==> src/rtl/mdio_drv.sv <==
// Clause-22 MDIO master: serialises one management op per request and returns read data and the PHY acknowledge.
// Optional build macro MDIO_PREAMBLE_SUPPRESS_EN drops the 32-bit preamble after the first completed op since reset.
module mdio_drv #(
    parameter logic [4:0] PHY_ADDR = 5'd1,
    parameter int         CLK_DIV  = 10
) (
    input  logic        clk,
    input  logic        rst_n,
    input  logic        op_exec,
    input  logic        op_rh_wl,
    input  logic [4:0]  op_addr,
    input  logic [15:0] op_wr_data,
    output logic        op_done,
    output logic        op_rd_ack,
    output logic [15:0] op_rd_data,
    output logic        mdc,
    output logic        mdio_o,
    output logic        mdio_oe,
    input  logic        mdio_i
);

    typedef enum logic [2:0] {
        S_IDLE,
        S_PRE,
        S_HDR,
        S_TA,
        S_DATA,
        S_DONE
    } state_t;

    localparam logic [7:0] DIV_LAST = 8'(CLK_DIV - 1);

    state_t      state_reg;
    logic [7:0]  div_cnt_reg;
    logic [4:0]  bit_cnt_reg;
    logic        is_read_reg;
    logic [31:0] tx_sh_reg;
    logic [15:0] rx_sh_reg;
    logic        ack_smp_reg;
    logic        mdc_reg;
    logic        mdio_o_reg;
    logic        mdio_oe_reg;
    logic        op_done_reg;
    logic        op_rd_ack_reg;
    logic [15:0] op_rd_data_reg;
    logic        skip_pre;

    // Everything after the preamble: ST, OP, PHYAD, REGAD, TA, DATA. Read TA/DATA slots are
    // filled with ones so the released line idles high.
    logic [31:0] frame_hdr;
    assign frame_hdr = {2'b01,
                        (op_rh_wl ? 2'b10 : 2'b01),
                        PHY_ADDR,
                        op_addr,
                        (op_rh_wl ? 2'b11 : 2'b10),
                        (op_rh_wl ? 16'hFFFF : op_wr_data)};

`ifdef MDIO_PREAMBLE_SUPPRESS_EN
    logic skip_pre_reg;
    assign skip_pre = skip_pre_reg;

    always_ff @(posedge clk) begin
        if (!rst_n) begin
            skip_pre_reg <= 1'b0;
        end else if (state_reg == S_DONE) begin
            skip_pre_reg <= 1'b1;
        end
    end
`else
    assign skip_pre = 1'b0;
`endif

    // Segment bookkeeping evaluated at the end of every bit period.
    logic [4:0]  seg_last;
    state_t      seg_after;
    logic        bit_last;
    state_t      state_next;
    logic [31:0] tx_sh_next;
    logic        mdio_o_next;
    logic        mdio_oe_next;

    always_comb begin
        seg_last  = 5'd0;
        seg_after = S_IDLE;
        case (state_reg)
            S_PRE:   begin seg_last = 5'd31; seg_after = S_HDR;  end
            S_HDR:   begin seg_last = 5'd13; seg_after = S_TA;   end
            S_TA:    begin seg_last = 5'd1;  seg_after = S_DATA; end
            S_DATA:  begin seg_last = 5'd15; seg_after = S_DONE; end
            default: begin seg_last = 5'd0;  seg_after = S_IDLE; end
        endcase
        bit_last     = (bit_cnt_reg == seg_last);
        state_next   = bit_last ? seg_after : state_reg;
        tx_sh_next   = (state_reg == S_PRE) ? tx_sh_reg : {tx_sh_reg[30:0], 1'b1};
        mdio_o_next  = (state_next == S_PRE) ? 1'b1 : tx_sh_next[31];
        mdio_oe_next = (state_next == S_PRE) || (state_next == S_HDR) || !is_read_reg;
    end

    always_ff @(posedge clk) begin
        if (!rst_n) begin
            state_reg      <= S_IDLE;
            div_cnt_reg    <= 8'd0;
            bit_cnt_reg    <= 5'd0;
            is_read_reg    <= 1'b0;
            tx_sh_reg      <= 32'h0;
            rx_sh_reg      <= 16'h0;
            ack_smp_reg    <= 1'b0;
            mdc_reg        <= 1'b0;
            mdio_o_reg     <= 1'b1;
            mdio_oe_reg    <= 1'b0;
            op_done_reg    <= 1'b0;
            op_rd_ack_reg  <= 1'b0;
            op_rd_data_reg <= 16'h0;
        end else begin
            case (state_reg)
                S_IDLE: begin
                    if (op_exec) begin
                        is_read_reg <= op_rh_wl;
                        tx_sh_reg   <= frame_hdr;
                        div_cnt_reg <= 8'd0;
                        bit_cnt_reg <= 5'd0;
                        mdc_reg     <= 1'b0;
                        mdio_oe_reg <= 1'b1;
                        if (skip_pre) begin
                            state_reg  <= S_HDR;
                            mdio_o_reg <= frame_hdr[31];
                        end else begin
                            state_reg  <= S_PRE;
                            mdio_o_reg <= 1'b1;
                        end
                    end
                end
                S_DONE: begin
                    op_done_reg <= 1'b0;
                    state_reg   <= S_IDLE;
                end
                default: begin
                    if (div_cnt_reg != DIV_LAST) begin
                        div_cnt_reg <= div_cnt_reg + 8'd1;
                    end else begin
                        div_cnt_reg <= 8'd0;
                        if (!mdc_reg) begin
                            // Rising MDC: the line is sampled here.
                            mdc_reg <= 1'b1;
                            if (state_reg == S_TA && bit_cnt_reg == 5'd1) begin
                                ack_smp_reg <= mdio_i;
                            end
                            if (state_reg == S_DATA) begin
                                rx_sh_reg <= {rx_sh_reg[14:0], mdio_i};
                            end
                        end else begin
                            // Falling MDC: the next bit is launched.
                            mdc_reg     <= 1'b0;
                            tx_sh_reg   <= tx_sh_next;
                            state_reg   <= state_next;
                            bit_cnt_reg <= bit_last ? 5'd0 : bit_cnt_reg + 5'd1;
                            if (state_next == S_DONE) begin
                                mdio_o_reg  <= 1'b1;
                                mdio_oe_reg <= 1'b0;
                                op_done_reg <= 1'b1;
                                if (is_read_reg) begin
                                    op_rd_ack_reg  <= ack_smp_reg;
                                    op_rd_data_reg <= rx_sh_reg;
                                end else begin
                                    op_rd_ack_reg  <= 1'b0;
                                end
                            end else begin
                                mdio_o_reg  <= mdio_o_next;
                                mdio_oe_reg <= mdio_oe_next;
                            end
                        end
                    end
                end
            endcase
        end
    end

    assign op_done    = op_done_reg;
    assign op_rd_ack  = op_rd_ack_reg;
    assign op_rd_data = op_rd_data_reg;
    assign mdc        = mdc_reg;
    assign mdio_o     = mdio_o_reg;
    assign mdio_oe    = mdio_oe_reg;

endmodule

==> config.mk <==
export PLATFORM = asap7
export DESIGN_NAME = mdio_drv
export DESIGN_NICKNAME = d
export VERILOG_FILES = /design/src/rtl/mdio_drv.sv
export SDC_FILE = /design/constraint.sdc
export NUM_CORES = 1
export LEC_CHECK = 0
export BUFFER_PORTS_ARGS = -buffer_cell BUFx2_ASAP7_75t_R
export CAP_MARGIN = 20
export CORE_MARGIN = 1
export CORE_UTILIZATION = 60
export CORNER = BC
export CTS_CLUSTER_SIZE = 20
export DETAILED_ROUTE_END_ITERATION = 10
export GPL_TIMING_DRIVEN = 0
export PLACE_DENSITY = 0.9
export SLEW_MARGIN = 40
export SYNTH_ARGS = -nofsm -noshare
export SYNTH_HDL_FRONTEND = slang
export SYNTH_SLANG_ARGS = --single-unit
==> constraint.sdc <==
# times in ps, capacitances in fF
create_clock -name clk -period 260 [get_ports clk]
set_clock_uncertainty 10 [all_clocks]
set_input_delay 0 -clock clk [delete_from_list [all_inputs] [get_ports clk]]
set_output_delay 0 -clock clk [all_outputs]
set_load 2 [all_outputs]
======== After elaboration in Yosys (flattened, before gate mapping) ========
Cells that the tools add are included.
operators by class
  add/sub/neg operators ................... 2
  $mul .................................... 0
  div/mod/pow operators ................... 0
  magnitude comparators ................... 0
  eq/ne operators ......................... 16
  shift-type cells ........................ 0
  muxes and demuxes ....................... 42
  bitwise operators ....................... 5
  reductions and logical operators ........ 21
operators with widths
  cell                                            number
  two-way mux 32 bit                              4
  case mux 32 bit (2 select lines)                1
  two-way mux 5 bit                               4
  case mux 5 bit (4 select lines)                 1
  AND reduction 4 bit                             5
  two-way mux 1 bit                               16
  two-way mux 16 bit                              1
  two-way mux 8 bit                               2
  case mux 8 bit (2 select lines)                 1
  two-way mux 3 bit                               4
  case mux 3 bit (4 select lines)                 1
  case mux 5 bit (2 select lines)                 1
  AND reduction 5 bit                             2
  == test 3 x 2 -> 1 bit (second input constant)  3
  == test 3 bit (second input constant)           3
  adder 8 x 1 -> 8 bit (second input constant)    1
  != test 8 x 4 -> 1 bit (second input constant)  1
  case mux 1 bit (2 select lines)                 4
  == test 3 x 1 -> 1 bit (second input constant)  2
  != test 2 x 1 -> 1 bit (second input constant)  3
  case mux 3 bit (2 select lines)                 1
  AND reduction 3 bit                             2
  nonzero test 2 bit                              3
  adder 5 x 1 -> 5 bit (second input constant)    1
  other kinds (13)                                19
word-level totals
  bits in registers ....................... 87
  latch bits .............................. 0
  RAM bits ................................ 0
  ROM bits ................................ 0
  input bits .............................. 26
  output and inout port bits .............. 21
  logic and storage cells ................. 100
  memories kept ........................... 0

======== Logic depth before layout (Yosys ltp) ========
Gate-level depths: netlist (run 1).
  depth after elaboration ................. 11
  depth in mapped cells ................... 9
  gate-level depth less buffers ........... 6

======== Worst setup path before layout (run 1) ========
Ideal clock, no wire load.
  path kind ............................... flip-flop to flip-flop
  from .................................... register div_cnt_reg[0]
  to ...................................... register op_rd_data_reg[15] (netlist: op_rd_data[15])
  arrival ................................. 205.5 ps
  data required time ...................... 234.8 ps
  setup slack ............................. 29.3 ps
  cell stages (with the launch flop) ...... 9
  buffers on the path ..................... 2
  clock period less this slack ............ 230.7 ps
  cells stage by stage .................... DFFHQNx1 -> INVx2 -> AND4x1 -> AND3x2 -> AND4x1 -> BUFx3 -> BUFx3 -> AO21x1 -> OA211x2
on the way
  cells in the longest elaborated chain, start to end .. 3
ends and longest elaborated chain
  what                                  RTL line  RTL
  start, declared                       34        logic [7:0] div_cnt_reg;
  start signal, assigned                139       div_cnt_reg <= div_cnt_reg + 8'd1;
  != test 8 x 4 -> 1 bit                138       if (div_cnt_reg != DIV_LAST) begin
  NOT 1 bit (no source line)            n/a
  AND reduction 5 bit (no source line)  n/a
  end signal, assigned                  163       op_rd_data_reg <= rx_sh_reg;
  end, declared                         45        logic [15:0] op_rd_data_reg;
No other way between the ends.
A chain may end at the register's enable or synchronous reset.

======== Final worst setup path (run 1) ========
  from .................................... register state_reg[2]
  to ...................................... register tx_sh_reg[19]
on the way
  cells in the longest elaborated chain, start to end .. 3
  elaborated cells between the ends (all ways) .. 10
  classes of those cells .................. eq/ne (5); mux (1); bitwise (1); reduce/logical (3)
ends and longest elaborated chain
  what                                                             RTL line  RTL
  start, declared                                                  33        state_t state_reg;
  start signal, assigned                                           155       state_reg <= state_next;
  == test 3 x 1 -> 1 bit (tied with other cells)                   94        tx_sh_next = (state_reg == S_PRE) ? tx_sh_reg : {tx_sh_reg[30:0], 1'b1};
  != test 2 x 1 -> 1 bit (no source line) (tied with other cells)  n/a
  AND reduction 5 bit (no source line)                             n/a
  end signal, assigned                                             119       tx_sh_reg <= frame_hdr;
  end signal, assigned                                             154       tx_sh_reg <= tx_sh_next;
  end, declared                                                    37        logic [31:0] tx_sh_reg;
Several ways; a longest one is shown, not always the timed one.

==> flow_summary.ini, run 1 <==
[die]
die_area_um2 = 152
start_util_pct = 60.7
ioPinCount = 47
dieHeight_um = 12.3
rows = 38
fp.dieW_um = 12.3
design.core.area_um2 = 106

[power]
p_sw_mw = 0.679
p_leak_nw = 48.5
clockPowerShare_pct = 18.6
cellPowerDensity_nw_per_um2 = 23400
p_sw_share_pct = 37.3
max-vdd-ir-drop_uv = 9390
seq_power_share_pct = 38.6
power.total_mw = 1.82
p_int_mw = 1.14
power_frac_comb_pct = 42.8

[run]
maxCapViolCount = 0

[clock_network]
cts_setup_buffers = 0
h-tree-depth = 3
cts_buffers = 9
cts_buffer_depth = 2
cts_sinks = 87
root_buffer = BUFx2
clk_latency_ps = 52
path_clk_slew_ps = 35
cts_tree = done

[detailed_routing]
wire_per_inst_um = 2.03
ant_nets = 0
vias = 5256
wirelength_um = 1440
dr.pass1.iters = 4
vias_per_cell = 7.39
drc = 0
first_iter_violations = 178

[hold_path]
worstHoldPathType = in -> reg
min_from = op_wr_data[8]
worstHoldPathCells = 7
worstHoldEndpoint = tx_sh_reg[8]

[synthesis]
ys.flop_type = DFFHQNx1
synth-warning-count = 1
yosysSeqAreaShare_pct = 39.5
mappedNetlistArea_um2 = 64.3
syn_area_per_cell_um2 = 0.131
ys_async_sr_fraction_pct = 0
ys_types = 37
syn-instance-count = 491
syn-num-nets = 517
ys_ff_latch = 87

[sta]
setup_tns_ps = 0
hold_viol_final = 0
max_freq_mhz = 3940
post-route-period-util_pct = 97.6
rsz0062_at_grt = false
setup_violations = 0
tightestPinTransition_ps = 53.5
slew_violations = 0
slew_headroom_pct = 83.3
min_period_ps = 254
finalWorstSetupSlack_ps = 6.19

[final_layout]
largest_reg_flops = 32
fill_cells = 448
n_antenna_cell = 0
final_area_um2 = 77.9
drive_gt1_share_pct = 46.3
nets = 656
multi_input_comb_area_um2 = 32.4
syn_to_final_growth_pct = 21.2
utilization_pct = 73.6
register_area_um2 = 25.4

[critical_path]
worst-endpoint-arrival_ps = 288
critPathKind = reg -> reg
r2r_cells = 8
crit_path_max_fanout = 10
cp.required_ps = 294
reg2reg_from = state_reg[2]
start_kind = flop
r2r_end = tx_sh_reg[19]
reg2reg_slack_ps = 6
end_kind = flop

[grt]
grt_pass1_vias = 4956
grt_pass1_wl_um = 2310
grtUsageTotal_pct = 11.7
top_usage_layer = M3
grt-ovfl-total = 0
m4_usage_pct = 2.86
grt_max_degree = 16
use_m3_pct = 25.8
grt_use_m2_pct = 24.4

[placement]
dpl_cell_area_um2 = 69.8
place.gp.congestion = 0.562
dp_slack_ps = 11.9
io_buffers = 45
hpwl_um = 881

[run_status]
status = finished clean
-- critical path, stage by stage, from the launching register on --
cell	delay, ps
DFFHQNx2	53
BUFx2	29
AND3x1	26
BUFx3	23
BUFx2	30
AO221x1	24
BUFx2	13
OA211x2	19
BUFx2	13
-- layout by cell type (no fill, tap or decap), types with 5 or more instances in the layout --
master    Yosys  routed
NOR2x1        7       7
BUFx2        26     163
AO32x1        5       5
AND2x2       21      21
AOI21x1       5       5
AOI211x1     17      17
OR3x1         9       9
AO221x1       8       8
NAND2x1      32      32
BUFx6f        5       5
OR4x1         7       7
DFFHQNx1     87      85
AO21x1       32      32
AND3x1       16      15
OA21x2        8       8
AND4x1       11      11
OAI21x1      21      21
BUFx3         8       8
OA211x2      62      62
INVx1        72      72
XNOR2x2       6       6
-- Yosys cell counts (3+ instances only) --
cell,instances,share of area [%]
NOR2x1,7,0.95
INVx1,72,4.9
AO221x1,8,1.8
BUFx3,8,1.1
OAI21x1,21,3.8
NAND2x1,32,4.4
BUFx6f,5,1.1
AOI221x1,3,0.95
OA21x2,8,1.3
OR3x1,9,1.2
AOI211x1,17,4.6
OR4x1,7,1.1
AO32x1,5,0.91
DFFHQNx1,87,39
XNOR2x2,6,1.5
NAND3x1,4,1.0
AND2x2,21,2.9
AND5x1,4,0.73
AO21x1,32,4.4
BUFx2,26,2.9
AND4x1,11,1.7
AOI21x1,5,0.91
AND3x1,16,2.2
OA211x2,62,11
-- routing by layer --
| layer | wire [um] | vias to the layer above |
|---|---|---|
| M4 | 171 | 70 |
| M6 | 0 | 0 |
| M2 | 467 | 2710 |
| M7 | 0 | - |
| M1 | - | 2013 |
| M5 | 49 | 0 |
| M3 | 752 | 463 |
-- cell families (layout without fill, tap and decap cells) --
logic type | after synthesis | after routing | share of synthesized area [%]
xor+xnor | 6 | 6 | 1.50
flops | 87 | 87 | 39.5
buf+inv | 112 | 256 | 10.2
compound gates | 167 | 167 | 31.2
fa+ha+maj | 1 | 1 | 0.204
simple gates | 118 | 118 | 17.5
-- repair_timing --
action                                  CTS  global route
endpoints found under the setup margin    0             4
hold buffers                             82             1
resized for setup                         0             3
endpoints found under the hold margin    53             1
-- power groups by stage --
stage	clock network (mW)	registers, mW	logic, mW
after global routing	0.350	0.706	0.802
after CTS	0.337	0.697	0.754
after global placement	0	0.717	0.684
final	0.338	0.703	0.779
after detailed placement	0	0.717	0.691
after floorplan	0	0.711	0.612
-- layout make-up --
class	instances	area share, %
Timing Repair Buffer	128	12.0
Buffer	39	4.27
Clock buffer	13	1.89
Clock inverter	3	0.711
Inverter	73	4.12
Multi-Input combinational cell	292	41.6
Sequential cell	87	32.6
Tap cell	76	2.85
-- metrics by stage --
step / instances / hold slack (ps)
final: 711 / 3.79
after global routing: 711 / 2.20
after CTS: 710 / 0.545
after detailed placement: 612 / 15.0
after global placement: 612 / 15.3
after floorplan: 491 / 1.08
-- worst max path at each step --
stage / start / end / slack [ps]
CTS: state_reg[2] / tx_sh_reg[15] / 10
detailed placement: state_reg[2] / state_reg[1] / 12
global placement: state_reg[2] / state_reg[1] / 14
global route: state_reg[0] / tx_sh_reg[22] / 2
floorplan: div_cnt_reg[0] / op_rd_data[15] / 29
finish: state_reg[2] / tx_sh_reg[19] / 6
Note: power is estimated with default switching activity, not from simulation.
==> inputs of run 2 (changes only) <==
Settings changed: GPL_TIMING_DRIVEN 0 to 1.
==> run 2 against run 1 <==
- worst hold slack worse by 1.2 ps
- combinational power decreased by 2%
- count of clock-buffer cells in the layout decreased by 2
- wire length is 1.7% lower
- sequential cell count did not move
- global-route usage decreased by 0.25 points
- largest cell class unchanged
- total power rose by 2.2%
- highest routed layer unchanged
- sequential power up 1%
- clock power up 13%
- register-to-register slack about the same
- final area decreased by 1.3%
==> flow_summary.ini, run 2 (synthesized netlist as in run 1, its figures left out) <==
[run]
maxCapViolCount = 0

[clock_network]
cts_buffer_depth = 2
root_buffer = BUFx2
cts_sinks = 87
clk_latency_ps = 52
h-tree-depth = 3
path_clk_slew_ps = 37
cts_setup_buffers = 0
cts_tree = done
cts_buffers = 9

[critical_path]
cp.required_ps = 290
crit_end = tx_sh_reg[13]
end_kind = flop
r2r_cells = 6
reg2reg_from = state_reg[2]
reg2reg_slack_ps = 6
r2r_end = tx_sh_reg[13]
crit_path_max_fanout = 23
start_kind = flop
worst-endpoint-arrival_ps = 284
critPathKind = reg -> reg
startpoint = state_reg[2]

[sta]
setup_tns_ps = 0
min_period_ps = 254
setup_violations = 0
slew_violations = 0
post-route-period-util_pct = 97.6
tightestPinTransition_ps = 120
hold_viol_final = 0
slew_headroom_pct = 62.5
rsz0062_at_grt = false
max_freq_mhz = 3940

[die]
ioPinCount = 47
dieHeight_um = 12.3
rows = 38
die_area_um2 = 152
design.core.area_um2 = 106
fp.dieW_um = 12.3
start_util_pct = 60.7

[detailed_routing]
drc = 0
wire_per_inst_um = 2.06
wirelength_um = 1420
first_iter_violations = 101
dr.pass1.iters = 4
vias_per_cell = 7.57
ant_nets = 0
vias = 5191

[power]
cellPowerDensity_nw_per_um2 = 24200
power.total_mw = 1.86
max-vdd-ir-drop_uv = 10200
p_leak_nw = 47.8

[final_layout]
n_antenna_cell = 0
largest_reg_flops = 32
layout_common_cells = BUFx2, DFFHQNx1, INVx1
mostFrequentLayoutCell = BUFx2
nets = 631
drive_gt1_share_pct = 43.9
syn_to_final_growth_pct = 19.6

[grt]
grt_pass1_vias = 4811
grt_pass1_wl_um = 2270
grt-ovfl-total = 0
grtUsageTotal_pct = 11.4
grt_max_degree = 69

[hold_path]
worstHoldPathType = in -> reg

[placement]
io_buffers = 46
hpwl_um = 810
place.gp.congestion = 0.582

[run_status]
status = finished clean
[run 2: worst min path at each step]
stage	from	to	slack (ps)	depth (start not counted)
global route	op_exec	is_read_reg	0.3	5
CTS	op_exec	is_read_reg	2	5
detailed placement	mdio_i	rx_sh_reg[0]	14	2
finish	op_exec	is_read_reg	3	5
floorplan	mdio_i	ack_smp_reg	1	1
global placement	mdio_i	ack_smp_reg	15	2
[run 2: final cells by class]
type	instances	area, um^2
Multi-Input combinational cell	292	32.4
Sequential cell	87	25.4
Clock buffer	11	1.53
Tap cell	76	2.22
Inverter	73	3.21
Clock inverter	5	1.21
Timing Repair Buffer	142	11.0
Fill cell	429	28.9
[run 2: critical path: stages, from the launching register on]
cell and delay [ps]:
DFFHQNx2 62, BUFx3 23, AND2x4 16, AO32x2 27, OA211x2 45, OA211x2 40, AOI211x1 13
[run 2: power by group]
| part | internal (mW) | switching, mW |
|---|---|---|
| Sequential | 0.646 | 0.0644 |
| Clock | 0.172 | 0.211 |
| Combinational | 0.347 | 0.419 |
| Total | 1.16 | 0.695 |
[run 2: stage by stage]
step / setup slack (ps) / instance area [um^2] / hold WS (ps) / util, % / cells
2_1_floorplan: 29.3 / 64.3 / 1.08 / - / 491
3_3_place_gp: 16.7 / 68.7 / 14.7 / 64.9 / 596
3_5_place_dp: 11.5 / 68.7 / 14.1 / 64.9 / 596
4_1_cts: 7.92 / 76.9 / 1.54 / 72.6 / 686
5_1_grt: 2.55 / 76.9 / 0.313 / 72.7 / 686
6_report: 6.22 / 76.9 / 2.62 / 72.7 / 686
[run 2: layer usage]
layer	track usage, %	vias up	wire length [um]
M7	0	-	0
M6	0	0	0
M5	2.87	0	40
M4	2.75	51	149
M3	25.7	426	763
M2	23.9	2751	460
M1	-	1963	-
[run 2: repair_timing]
action | 4_1_cts | 5_1_grt
gates resized for setup | 0 | 2
setup endpoints to repair | 0 | 16
hold buffers | 74 | 0
hold endpoints to repair | 37 | 0
==> inputs of run 3 (changes only) <==
Settings changed: ABC_AREA set to 1.
==> run 3 against run 2 <==
- the flow now finishes with violations (setup timing)
- critical endpoint is now op_rd_data[13]
- maximum frequency down 3.6%
- non-clock buffer count is 42 higher
- via count fell by 0.21%
- largest power group is now sequential cells
- total power down 16%
- final area is 6.8% higher
- count of clock-buffer cells in the layout is 1 higher
- wire length rose by 4.4%
- setup slack worse by 9.4 ps
- combinational power decreased by 19%
- highest routed layer unchanged
- worst hold slack lost 1.1 ps
- core utilization increased by 4.6 points
==> flow_summary.ini, run 3 <==
[run_status]
status = finished with violations
violations = setup timing

[clock_network]
path_clk_slew_ps = 34
cts_buffer_depth = 2
cts_buffers = 9
cts_sinks = 87
cts_tree = done
h-tree-depth = 3
root_buffer = BUFx2
clk_latency_ps = 51

[final_layout]
register_area_um2 = 25.4
nets = 713
multi_input_comb_area_um2 = 34.0
syn_to_final_growth_pct = 26.4
final_area_um2 = 82.2
layout_common_cells = BUFx2, DFFHQNx1, INVx1
mostFrequentLayoutCell = BUFx2
drive_gt1_share_pct = 47.8
largest_reg_flops = 32
instances_no_fill = 768
n_antenna_cell = 0
fill_cells = 404

[die]
fp.dieW_um = 12.4
ioPinCount = 47
design.core.area_um2 = 106
start_util_pct = 61.1
dieHeight_um = 12.4
die_area_um2 = 154
rows = 38

[placement]
io_buffers = 46
place.gp.congestion = 0.552
place_inst = 648
hpwl_um = 828
dpl_cell_area_um2 = 71.4

[detailed_routing]
vias_per_cell = 6.74
drc = 0
vias = 5180
wirelength_um = 1480
dr.pass1.iters = 4
ant_nets = 0
first_iter_violations = 99
wire_per_inst_um = 1.92

[grt]
grt-ovfl-total = 0
grt_pass1_vias = 4883
grtUsageTotal_pct = 11.3
grt_pass1_wl_um = 2250
grt_max_degree = 49

[sta]
hold_viol_final = 0
min_period_ps = 263
setup_tns_ps = -13.5
slew_headroom_pct = 67.5
rsz0062_at_grt = true
post-route-period-util_pct = 101
slew_violations = 0
finalWorstSetupSlack_ps = -3.21
tightestPinTransition_ps = 104
setup_violations = 12
max_freq_mhz = 3800

[critical_path]
start_kind = flop
r2r_end = op_rd_data[13]
crit_chain = INVx3 -> BUFx6f -> AOI21x1 -> OAI21x1 -> XOR2x2 -> NOR3x1 -> AND4x2 -> NAND3x2 -> BUFx6f -> AND2x4 -> NOR2x1
path_depth = 11
critPathSlowestCell = DFFHQNx2
worst-endpoint-arrival_ps = 293
path_buf_inv = 3
cpMostUsedCell = BUFx6f
cp_top_family = simple AND/OR/NAND/NOR gates
startpoint = state_reg[2]
critPathKind = reg -> reg
r2r_cells = 11
crit_end = op_rd_data[13]
slowest_delay_ps = 60
cp.required_ps = 290
reg2reg_from = state_reg[2]
reg2reg_slack_ps = -3
end_kind = flop
crit_path_max_fanout = 8

[synthesis]
synth_top_area_cell = DFFHQNx1
ys.flop_type = DFFHQNx1
ys_types = 35
syn-num-nets = 545
ys_top_cells_by_area = DFFHQNx1, OA21x2, OAI21x1
syn_area_per_cell_um2 = 0.125
synth_top_area_share_pct = 39.0
yosysMostFrequentCell = DFFHQNx1
netlist_top_cells_count = DFFHQNx1, INVx1, OA21x2
yosysSeqAreaShare_pct = 39.0
ys_async_sr_fraction_pct = 0
ys_ff_latch = 87
synth-warning-count = 1
mappedNetlistArea_um2 = 65.0
syn-instance-count = 519

[power]
clockPowerShare_pct = 19.5
cellPowerDensity_nw_per_um2 = 19100
p_int_mw = 1.01
power.total_mw = 1.57
p_sw_mw = 0.551
max-vdd-ir-drop_uv = 9020
seq_power_share_pct = 40.8
p_leak_nw = 52.2
power_frac_comb_pct = 39.7
p_sw_share_pct = 35.2

[hold_path]
worstHoldPathType = in -> reg

[run]
maxCapViolCount = 0
run 3: cell count changes in the layout (fill, tap and decap cells not counted), sizes merged, moves of 9 or more:
| cell | previous run | this run |
|---|---|---|
| NOR2 | 7 | 37 |
| BUF | 153 | 196 |
| AOI21 | 5 | 30 |
| OAI21 | 21 | 40 |
| INV | 75 | 93 |
| OA211 | 62 | 5 |
| AND2 | 23 | 32 |
| OA21 | 8 | 63 |
| AOI211 | 17 | 2 |
| OR3 | 9 | 0 |
| NAND2 | 33 | 22 |
run 3: stage by stage:
step                      util, %  hold slack (ps)  setup slack [ps]
after global routing         77.2            0.565             -10.6
after CTS                    75.0            0.116             0.816
after floorplan                 -             4.61             -11.7
final                        77.2             1.52             -3.21
after detailed placement     67.1             19.7             -5.76
after global placement       67.1             19.4             -3.45
run 3: how the worst min path moves through the flow:
stage | from | end | slack, ps | cells after the start
detailed placement | op_addr[0] | tx_sh_reg[18] | 20 | 3
global placement | op_wr_data[9] | tx_sh_reg[9] | 19 | 4
CTS | op_addr[1] | tx_sh_reg[19] | 0.1 | 6
finish | op_wr_data[13] | tx_sh_reg[13] | 2 | 7
floorplan | rst_n | mdio_o | 5 | 2
global route | op_wr_data[1] | tx_sh_reg[1] | 0.6 | 7
run 3: cell families after synthesis:
| logic type | synth area share (%) |
|---|---|
| AO/OA/AOI/OAI | 32.5 |
| XOR/XNOR | 0.247 |
| buffers and inverters | 10.1 |
| flip-flops | 39.0 |
| AND/OR/NAND/NOR | 18.2 |
run 3: worst min-delay path: cells and delay by family:
kind | cells | cell delay (ps)
compound gates | 3 | 27
buf+inv | 4 | 48
run 3: what timing repair did:
item                                    in CTS  in global routing
hold endpoints to repair                    64                  3
pin swaps                                    2                 19
setup buffers                                0                 10
endpoints found under the setup margin      43                 36
gates cloned                                 1                  3
gates resized for setup                     12                 27
hold buffers                                87                  3
run 3: cell type report:
class | instances | share of cell area, %
clock buffers | 12 | 1.51
multi-input cells | 316 | 41.3
well taps | 76 | 2.70
repair buffers | 184 | 18.1
clock inverters | 4 | 0.390
flip-flops and latches | 87 | 30.9
repair inverters | 1 | 0.106
inverters | 88 | 4.95
run 3: per-layer routing:
metal	wire length, um	GRT usage [%]	part of all wire [%]	vias to the layer above
M2	471	23.4	32	2702
M5	58	2.80	3.9	0
M3	803	25.1	54	369
M1	-	-	-	2035
M7	0	0	0	-
M6	0	0	0	0
M4	142	3.39	9.6	74
run 3: power groups by stage:
stage | combinational (mW) | sequential, mW | clock (mW)
6_report | 0.622 | 0.639 | 0.305
5_1_grt | 0.643 | 0.641 | 0.317
4_1_cts | 0.553 | 0.635 | 0.300
3_5_place_dp | 0.489 | 0.655 | 0
3_3_place_gp | 0.481 | 0.653 | 0
2_1_floorplan | 0.427 | 0.646 | 0
